## src/rtl/mem_port_arbiter.sv

```systemverilog
// Two-requester round-robin arbiter for the unified MIPS instruction/data memory.
// Optional transfer/wait counters are enabled with `define MEM_PORT_ARBITER_STATS_EN.
module mem_port_arbiter #(
  parameter int AW        = 32,
  parameter int DW        = 32,
  parameter int MAX_BURST = 4
) (
  input  logic          clk,
  input  logic          reset,
  input  logic          r0_req,
  input  logic          r0_we,
  input  logic [AW-1:0] r0_addr,
  input  logic [DW-1:0] r0_wdata,
  output logic          r0_gnt,
  output logic          r0_ack,
  input  logic          r1_req,
  input  logic          r1_we,
  input  logic [AW-1:0] r1_addr,
  input  logic [DW-1:0] r1_wdata,
  output logic          r1_gnt,
  output logic          r1_ack,
  output logic [DW-1:0] rdata,
  output logic          mem_we,
  output logic [AW-1:0] mem_addr,
  output logic [DW-1:0] mem_wdata,
  input  logic [DW-1:0] mem_rdata,
  output logic          busy
`ifdef MEM_PORT_ARBITER_STATS_EN
  ,
  output logic [15:0]   r0_xfer_cnt,
  output logic [15:0]   r1_xfer_cnt,
  output logic [15:0]   wait_cnt
`endif
);

  localparam int BCW = $clog2(MAX_BURST + 1);

  typedef enum logic [1:0] {IDLE, OWN0, OWN1} state_t;

  state_t         state_q, state_d;
  logic           last_q, last_d;
  logic [BCW-1:0] burst_q, burst_d;
  logic           r0_gnt_q, r1_gnt_q, busy_q;
  logic [31:0]    burst_ext;
  logic           burst_hit, burst_sat;

  assign burst_ext = 32'(burst_q);
  assign burst_hit = (burst_ext + 32'd1) >= 32'(MAX_BURST);
  assign burst_sat = burst_ext >= 32'(MAX_BURST);

  always_comb begin
    state_d = state_q;
    last_d  = last_q;
    burst_d = burst_q;
    case (state_q)
      IDLE: begin
        burst_d = '0;
        // last_q names the previous owner, so a tie goes to the other one
        if (r0_req && (!r1_req || last_q)) state_d = OWN0;
        else if (r1_req)                   state_d = OWN1;
      end
      OWN0: begin
        if (r1_req && (!r0_req || burst_hit)) begin
          state_d = OWN1;
          burst_d = '0;
          last_d  = 1'b0;
        end else if (r0_req) begin
          burst_d = burst_sat ? burst_q : burst_q + 1'b1;
        end else begin
          state_d = IDLE;
          burst_d = '0;
          last_d  = 1'b0;
        end
      end
      OWN1: begin
        if (r0_req && (!r1_req || burst_hit)) begin
          state_d = OWN0;
          burst_d = '0;
          last_d  = 1'b1;
        end else if (r1_req) begin
          burst_d = burst_sat ? burst_q : burst_q + 1'b1;
        end else begin
          state_d = IDLE;
          burst_d = '0;
          last_d  = 1'b1;
        end
      end
      default: begin
        state_d = IDLE;
        burst_d = '0;
      end
    endcase
  end

  always_ff @(posedge clk) begin
    if (reset) begin
      state_q  <= IDLE;
      last_q   <= 1'b1;
      burst_q  <= '0;
      r0_gnt_q <= 1'b0;
      r1_gnt_q <= 1'b0;
      busy_q   <= 1'b0;
    end else begin
      state_q  <= state_d;
      last_q   <= last_d;
      burst_q  <= burst_d;
      r0_gnt_q <= (state_d == OWN0);
      r1_gnt_q <= (state_d == OWN1);
      busy_q   <= (state_d != IDLE);
    end
  end

  assign r0_gnt    = r0_gnt_q;
  assign r1_gnt    = r1_gnt_q;
  assign busy      = busy_q;
  assign r0_ack    = r0_gnt_q & r0_req & ~reset;
  assign r1_ack    = r1_gnt_q & r1_req & ~reset;
  assign mem_we    = ~reset & ((r0_gnt_q & r0_req & r0_we) | (r1_gnt_q & r1_req & r1_we));
  assign mem_addr  = r1_gnt_q ? r1_addr  : r0_addr;
  assign mem_wdata = r1_gnt_q ? r1_wdata : r0_wdata;
  assign rdata     = mem_rdata;

`ifdef MEM_PORT_ARBITER_STATS_EN
  logic [15:0] r0_cnt_q, r1_cnt_q, wait_q;

  always_ff @(posedge clk) begin
    if (reset) begin
      r0_cnt_q <= '0;
      r1_cnt_q <= '0;
      wait_q   <= '0;
    end else begin
      r0_cnt_q <= r0_cnt_q + {15'd0, r0_req & r0_ack};
      r1_cnt_q <= r1_cnt_q + {15'd0, r1_req & r1_ack};
      // one tick per cycle even if both requesters are stalled
      wait_q   <= wait_q + {15'd0, (r0_req & ~r0_ack) | (r1_req & ~r1_ack)};
    end
  end

  assign r0_xfer_cnt = r0_cnt_q;
  assign r1_xfer_cnt = r1_cnt_q;
  assign wait_cnt    = wait_q;
`endif

endmodule

```

## config.mk

```make
export PLATFORM = ihp-sg13g2
export DESIGN_NAME = mem_port_arbiter
export DESIGN_NICKNAME = d
export VERILOG_FILES = /design/src/rtl/mem_port_arbiter.sv
export SDC_FILE = /design/constraint.sdc
export NUM_CORES = 1
export LEC_CHECK = 0
export BUFFER_PORTS_ARGS = -buffer_cell sg13g2_buf_1
export CAP_MARGIN = 10
export CORE_UTILIZATION = 33
export CTS_BUF_LIST = sg13g2_buf_2
export CTS_CLUSTER_DIAMETER = 40
export DETAILED_ROUTE_END_ITERATION = 8
export GPL_TIMING_DRIVEN = 1
export HOLD_SLACK_MARGIN = 0.03
export PLACE_DENSITY_LB_ADDON = 0.15
export SLEW_MARGIN = 20
export SYNTH_ARGS = -nofsm -noshare
export SYNTH_HDL_FRONTEND = slang
export SYNTH_SLANG_ARGS = --single-unit
```

## constraint.sdc

```tcl
create_clock -name clk -period 2.3 [get_ports clk]
set_clock_uncertainty 0.15 [all_clocks]
set_input_delay 0.575 -clock clk [delete_from_list [all_inputs] [get_ports clk]]
set_output_delay 0.575 -clock clk [all_outputs]
set_load 0.01 [all_outputs]
```

[Word level (Yosys, flattened, before mapping)]
Cells that the tools add are included.
Operators by class
  add/sub/neg operators: 2
  multiply operators: 0
  div/mod/pow operators: 0
  $lt $le $gt $ge: 2
  eq/ne operators: 6
  shift operators: 0
  mux-type cells: 20
  bitwise gates (word level): 9
  reduce and logical (&&, ||, !) cells: 12
Operators with widths (number)
  32-bit two-way mux: 2
  3-bit two-way mux: 5
  2-bit two-way mux: 6
  1-bit AND: 7
  3-bit != test (second input constant): 2
  2-bit case mux with 3 select lines: 1
  3-bit case mux with 2 select lines: 1
  3-bit by 1-bit adder with 4-bit output (second input constant): 1
  2-bit by 1-bit equality test with 1-bit output (second input constant): 2
  2-bit equality test (second input constant): 2
  4-bit by 3-bit >= comparator with 1-bit output (second input constant): 1
  1-bit two-way mux: 4
  2-bit nonzero test: 2
  3-bit by 1-bit adder with 3-bit output (second input constant): 1
  3-bit >= comparator (second input constant): 1
  1-bit logical AND: 3
  1-bit logical OR: 3
  3-bit AND reduction: 1
  1-bit logical NOT: 2
  2-bit logical NOT: 1
  1-bit case mux with 2 select lines: 1
  1-bit NOT: 1
  1-bit bitwise OR: 1
Word-level totals
  register bits after elaboration: 9
  latch bits: 0
  RAM bits: 0
  bits in read-only memories: 0
  input bits: 166
  output and inout bits: 102
  logic and storage cells: 57
  memories kept: 0

[Logic depth before layout (Yosys ltp)]
Gate-level depths: netlist of run 1.
  depth in word-level cells: 7
  gate-level depth with buffers: 5
  depth with buffers taken out: 4

[Least setup slack after synthesis of run 1]
Ideal clock, no wire load.
  kind: input port to output port
  start: input port reset
  end: output port mem_we
  arrival: 806 ps
  data required time: 1575 ps
  slack: 769 ps
  stages: 2
  path buffers: 1
  path through: buf_1 > a21oi_1
On the way
  word-level cells in the longest chain between the ends: 2
RTL lines
  start: declaration: line 9  | input logic reset,
  1-bit NOT: line 118  | assign mem_we = ~reset & ((r0_gnt_q & r0_req & r0_we) | (r1_gnt_q & r1_req & r1_we));
  1-bit AND: line 118
  end: declaration: line 23  | output logic mem_we,
Every way passes these cells.

[Worst setup path in the final report of run 1]
  start: register r1_gnt_q, in the netlist r1_gnt
  end: output port mem_addr[9]
On the way
  word-level cells in the longest chain between the ends: 1
RTL lines
  start: declaration: line 43  | logic r0_gnt_q, r1_gnt_q, busy_q;
  start signal: assignment: line 108  | r1_gnt_q <= (state_d == OWN1);
  32-bit two-way mux: line 119  | assign mem_addr = r1_gnt_q ? r1_addr : r0_addr;
  end: declaration: line 24  | output logic [AW-1:0] mem_addr,
Every way passes these cells.

==> results of run 1 <==
where the power goes:
part           internal, mW  total, mW  switching (mW)
clock network        0.0270     0.0538          0.0267
logic                 0.128      0.232           0.104
registers             0.167      0.171         0.00393
total                 0.322      0.457           0.135
critical path: stages (launching register included):
cell and delay, ns:
dfrbpq_1 0.28, buf_2 0.19, buf_1 0.21, mux2_1 0.21, buf_1 0.10
synthesized netlist by cell type:
cell type	count	area share (%)
a21o_1	1	0.54
a21oi_1	5	1.9
a21oi_2	1	0.61
a221oi_1	2	1.2
a22oi_1	2	0.92
buf_1	33	10
buf_4	4	2.5
buf_8	5	5.0
dfrbpq_1	7	15
inv_1	5	1.2
mux2_1	64	49
nand2_1	3	0.92
nand2_2	1	0.46
nand3_1	2	0.77
nand3b_1	2	1.1
nor2_1	9	2.8
nor2b_1	1	0.38
nor3_1	1	0.38
nor3_2	2	1.4
nor4_1	2	0.92
o21ai_1	6	2.3
tiehi	1	0.31
xnor2_1	1	0.61
cells in the final DEF (no fill, tap or decap), types with 3 or more instances in the layout:
cell type  instances
a21oi_1            5
buf_1            215
buf_2              6
dfrbpq_1           7
inv_1              6
mux2_1            64
nand2_1            3
nor2_1             9
o21ai_1            6
tiehi              7
sequential cells by signal, summed over array words and instances (netlist names):
register and flops:
last_q 1, busy 1, burst_q 3, r0_gnt 1, r1_gnt 1
worst min-delay path by stage:
stage                from  slack (ns)         end  cells after the start
6_report       burst_q[0]        0.20  burst_q[0]                      2
5_1_grt        burst_q[1]        0.23  burst_q[1]                      2
4_1_cts        burst_q[0]        0.20  burst_q[0]                      2
3_5_place_dp   burst_q[0]        0.19  burst_q[0]                      2
3_3_place_gp   burst_q[0]        0.18  burst_q[0]                      2
2_1_floorplan  burst_q[0]        0.16  burst_q[0]                      2
layer usage:
layer | share of wire (%) | track usage (%) | vias to the layer above
Metal1 | - | - | 901
Metal2 | 51 | 21.4 | 819
Metal3 | 48 | 15.5 | 26
Metal4 | 0.99 | 0.101 | 0
Metal5 | 0 | 0 | -
kinds of logic after synthesis:
group / count (synthesis)
compound gates: 17
xor+xnor: 1
buf+inv: 47
flops: 7
mux: 64
other cells: 1
simple gates: 23
per-stage QoR:
| step | hold WS [ns] | power, mW | setup slack (ns) | cell area, sq um |
|---|---|---|---|---|
| final | 0.197 | 0.457 | 0.445 | 3610 |
| after global routing | 0.230 | 0.487 | 0.312 | 3610 |
| after CTS | 0.202 | 0.461 | 0.420 | 3610 |
| after detailed placement | 0.190 | 0.406 | 0.528 | 3580 |
| after global placement | 0.184 | 0.405 | 0.528 | 3580 |
| after floorplan | 0.159 | 0.321 | 0.769 | 2400 |
final cells by class:
class                   count  area (sq um)  area share (%)
tie cells                   7          50.8            1.41
repair buffers            218          1590            44.0
flip-flops and latches      7           343            9.50
multi-input cells         105          1570            43.4
clock inverters             1          5.44           0.151
clock buffers               3          27.2           0.754
inverters                   5          27.2           0.754
==> flow_summary.toml, run 1 <==
[route]
dr_wl_metal4_um = 100
drc = 0
dr_wl_metal3_mm = 4.89
via_count = 1746
avgViaCountPerCell = 5.05
wl_per_cell_um = 29.3
drt_iter0_drc = 147
routed_wl_mm = 10.2
drt_first_pass_iters = 4
wl_metal2_mm = 5.16
ant_nets = 0

[setup_path]
r2r_start = "r1_gnt"
timing.rr.end = "burst_q[0]"
cp-end-kind = "output pin"
rr_worst_depth = 6
worstSetupPathType = "reg2out"
crit_fanout = 8
cp.arrival_ns = 1.13
setup.worst_path.start_class = "flop"
worstPathRequired_ns = 1.57
cp-startpoint = "r1_gnt"
crit_end = "mem_addr[9]"
rrSetupSlack_ns = 0.95

[place]
numPlacedInstances = 342
dpl.hpwl_mm = 9.52
io_buffer_count = 203
gp_congestion = 0.631

[floorplanning]
taps = 0
rows = 22
io_pins = 268
dieArea_sq_um = 14300
core_area_sq_um = 6990
die_w_um = 120
chipHeight_um = 120
initial_core_util_pct = 33.8

[timing]
slew_headroom_pct = 91.4
hold_viol = 0
rsz0062_at_grt = "false"
drv_fanout = 0
fin_crit_sh_pct = 80.7
period_needed_ns = 1.86
setup_viol = 0
tightest_slew_ns = 0.215
drv_slew = 0
final.setup.tns_ns = 0
clock.fmax_mhz = 539

[layout]
fin_util_pct = 51.7
nFillCells = 435
drive_gt1_share_pct = 2.89
syn_to_final_growth_pct = 52.9
diodes = 0
nNetsFinal = 513
stdcell_count = 346

[synthesis]
muxShareOfSynthArea_pct = 49.2
syn_avg_cell_area_sq_um = 14.8
synth_comb_area_leader = "multiplexers"
synthSimpleGateAreaFrac_pct = 9.07
synth_warnings = 1
yosysSeqAreaShare_pct = 14.5
synth_cell_type_count = 23
synth-seq-cells = 7
synth-xor-area-share_pct = 0.615
syn_area_sq_um = 2360
synth_compound_area_share_pct = 7.53
postSynthCellCount = 160

[clocking]
cts_buffer_depth = 2
clk_latency_ns = 0.15
clk_pin_slew_ns = 0.04
ctsResizeCount = 0
cts_sinks = 7
cts_setup_buffers = 0
cts.hold.buffers_added = 0
htree_num_levels = 1
tritoncts = "built"
numCtsBuffers = 3
clockRootBuffer = "buf_2"

[global_routing]
grt_usage_pct = 9.08
grt-ovfl-total = 0
grt_start_max_net_pins = 9
antenna_found_initial = 0
grt_pass1_wl_mm = 14.2
grt_pass1_vias = 1872

[job]
cap_viol_max_count = 0

[status]
run_status = "complete, no violations"

[hold_path]
hold_path.class = "reg2reg"

[power_and_ir_drop]
p_leak_nw = 226
vdd_drop_max_mv = 0.404
powerDensity_nw_per_um2 = 127
(Power assumes the default switching activity.)
==> inputs of run 2 (changes only) <==
--- a/config.mk
+++ b/config.mk
@@ -7,7 +7,7 @@
 export LEC_CHECK = 0
 export BUFFER_PORTS_ARGS = -buffer_cell sg13g2_buf_1
 export CAP_MARGIN = 10
-export CORE_UTILIZATION = 33
+export CORE_UTILIZATION = 30
 export CTS_BUF_LIST = sg13g2_buf_2
 export CTS_CLUSTER_DIAMETER = 40
 export DETAILED_ROUTE_END_ITERATION = 8
==> constraint.sdc (replaced) <==
create_clock -name clk -period 1.89 [get_ports clk]
set_clock_uncertainty 0.15 [all_clocks]
set_input_delay 0.4725 -clock clk [delete_from_list [all_inputs] [get_ports clk]]
set_output_delay 0.4725 -clock clk [all_outputs]
set_load 0.01 [all_outputs]
==> flow_summary.toml, run 2 (synthesized netlist as in run 1, its figures left out) <==
[status]
run_status = "complete, no violations"

[place]
numPlacedInstances = 344
dpl_worst_slack_ns = 0.180
dpl.hpwl_mm = 8.87
gp_congestion = 0.656
placed_area_sq_um = 3610
io_buffer_count = 203

[layout]
final_common_cell = "buf_1"
layout_common_cells = "buf_1 (214), mux2_1 (64), nor2_1 (9)"
fin_area_sq_um = 3650
nFillCells = 501
multi_input_area_sq_um = 1570
diodes = 0
largest_register = "burst_q"
seqCellArea_sq_um = 343
drive_gt1_share_pct = 3.74
syn_to_final_growth_pct = 54.8
nNetsFinal = 515
largest_register_ffs = 3
stdcell_count = 348

[setup_path]
cp-end-kind = "output pin"
cp.arrival_ns = 1.14
slowest_stage = "dfrbpq_1"
worstSetupPathType = "reg2out"
worstPathRequired_ns = 1.27
critPathMaxStageDelay_ns = 0.26
rrSetupSlack_ns = 0.68
setup.worst_path.start_class = "flop"
crit_fanout = 8
cp_cell_sequence = "buf_8, buf_1, buf_4, mux2_1, buf_1"
critPathMostFrequentCell = "buf_1"

[route]
dr_wl_metal3_mm = 4.96
drc = 0
ant_nets = 0
routed_wl_mm = 9.48
via_count = 1643
wl_metal2_mm = 4.41
avgViaCountPerCell = 4.72
dr_wl_metal4_um = 105
wl_per_cell_um = 27.2
drt_first_pass_iters = 4
drt_iter0_drc = 63

[floorplanning]
dieArea_sq_um = 15300
chipHeight_um = 124
initial_core_util_pct = 30.7
core_area_sq_um = 7680
taps = 0
die_w_um = 124
io_pins = 268
rows = 23

[power_and_ir_drop]
intPower_mw = 0.396
swShare_pct = 29.7
powerDensity_nw_per_um2 = 154
p_seq_share_pct = 36.8
switchingPower_mw = 0.168
power.total_mw = 0.563
p_leak_nw = 264
vdd_drop_max_mv = 0.929
p_comb_share_pct = 50.9
clkPwrFrac_pct = 12.3

[timing]
hold_viol = 0
tightest_slew_ns = 0.186
fin_crit_sh_pct = 93.3
rsz0062_at_grt = "false"
drv_slew = 0
slew_headroom_pct = 92.6
period_needed_ns = 1.76
setup_viol = 0
clock.fmax_mhz = 567
final.setup.tns_ns = 0
fin_ws_ns = 0.127
drv_fanout = 0

[job]
cap_viol_max_count = 0

[clocking]
clk_latency_ns = 0.15
cts_sinks = 7
htree_num_levels = 1
numCtsBuffers = 3
clockRootBuffer = "buf_2"
cts.hold.buffers_added = 0
clk_pin_slew_ns = 0.05
tritoncts = "built"
cts_buffer_depth = 2

[global_routing]
antenna_found_initial = 0
grt_usage_pct = 8.05
grt-ovfl-total = 0
grt_pass1_vias = 1860
grt_pass1_wl_mm = 13.7
grt_start_max_net_pins = 9

[hold_path]
hold_path.class = "reg2reg"
==> run 2: final timing paths <==
kind                       to  cells past startpoint        from
setup / recovery  mem_addr[3]                      5      r1_gnt
hold / removal     burst_q[0]                      2  burst_q[0]
setup reg to reg       r1_gnt                      6      r1_gnt
hold reg to reg    burst_q[0]                      2  burst_q[0]
==> run 2: layout make-up <==
cell class                 count  area share, %
clock buffer                   3          0.745
tie                            7           1.39
sequential                     7           9.38
clock inverter                 1          0.149
inverter                       5          0.745
multi-input combinational    105           42.9
timing repair buffer         220           44.7
==> run 2: worst max-delay path, delay by kind of cell, from the launching register on <==
kind                   cells  cell delay [ns]
buffers and inverters      4             0.55
flip-flops                 1             0.26
multiplexers               1             0.17
==> run 2: through the flow <==
| stage | utilization [%] | hold slack, ns |
|---|---|---|
| after floorplan | - | 0.159 |
| after global placement | 46.9 | 0.182 |
| after detailed placement | 47.0 | 0.184 |
| after CTS | 47.4 | 0.198 |
| after global routing | 47.6 | 0.221 |
| final | 47.6 | 0.198 |
==> run 2: power by group through the flow <==
stage                     Clock, mW  Sequential, mW  Combinational (mW)
after floorplan                   0           0.209               0.182
after global placement            0           0.210               0.285
after detailed placement          0           0.210               0.288
after CTS                    0.0736           0.207               0.289
after global routing         0.0809           0.207               0.315
final                        0.0690           0.207               0.287
==> run 2: metal layers <==
| layer | track usage, % | vias up | part of all wire [%] |
|---|---|---|---|
| Metal1 | - | 905 | - |
| Metal2 | 17.5 | 714 | 47 |
| Metal3 | 14.8 | 24 | 52 |
| Metal4 | 0.215 | 0 | 1.1 |
| Metal5 | 0 | - | 0 |
==> run 2: repair_timing <==
item	in CTS	in global routing
setup buffers	0	0
gates cloned	0	0
setup endpoints to repair	4	17
resized for setup	1	4
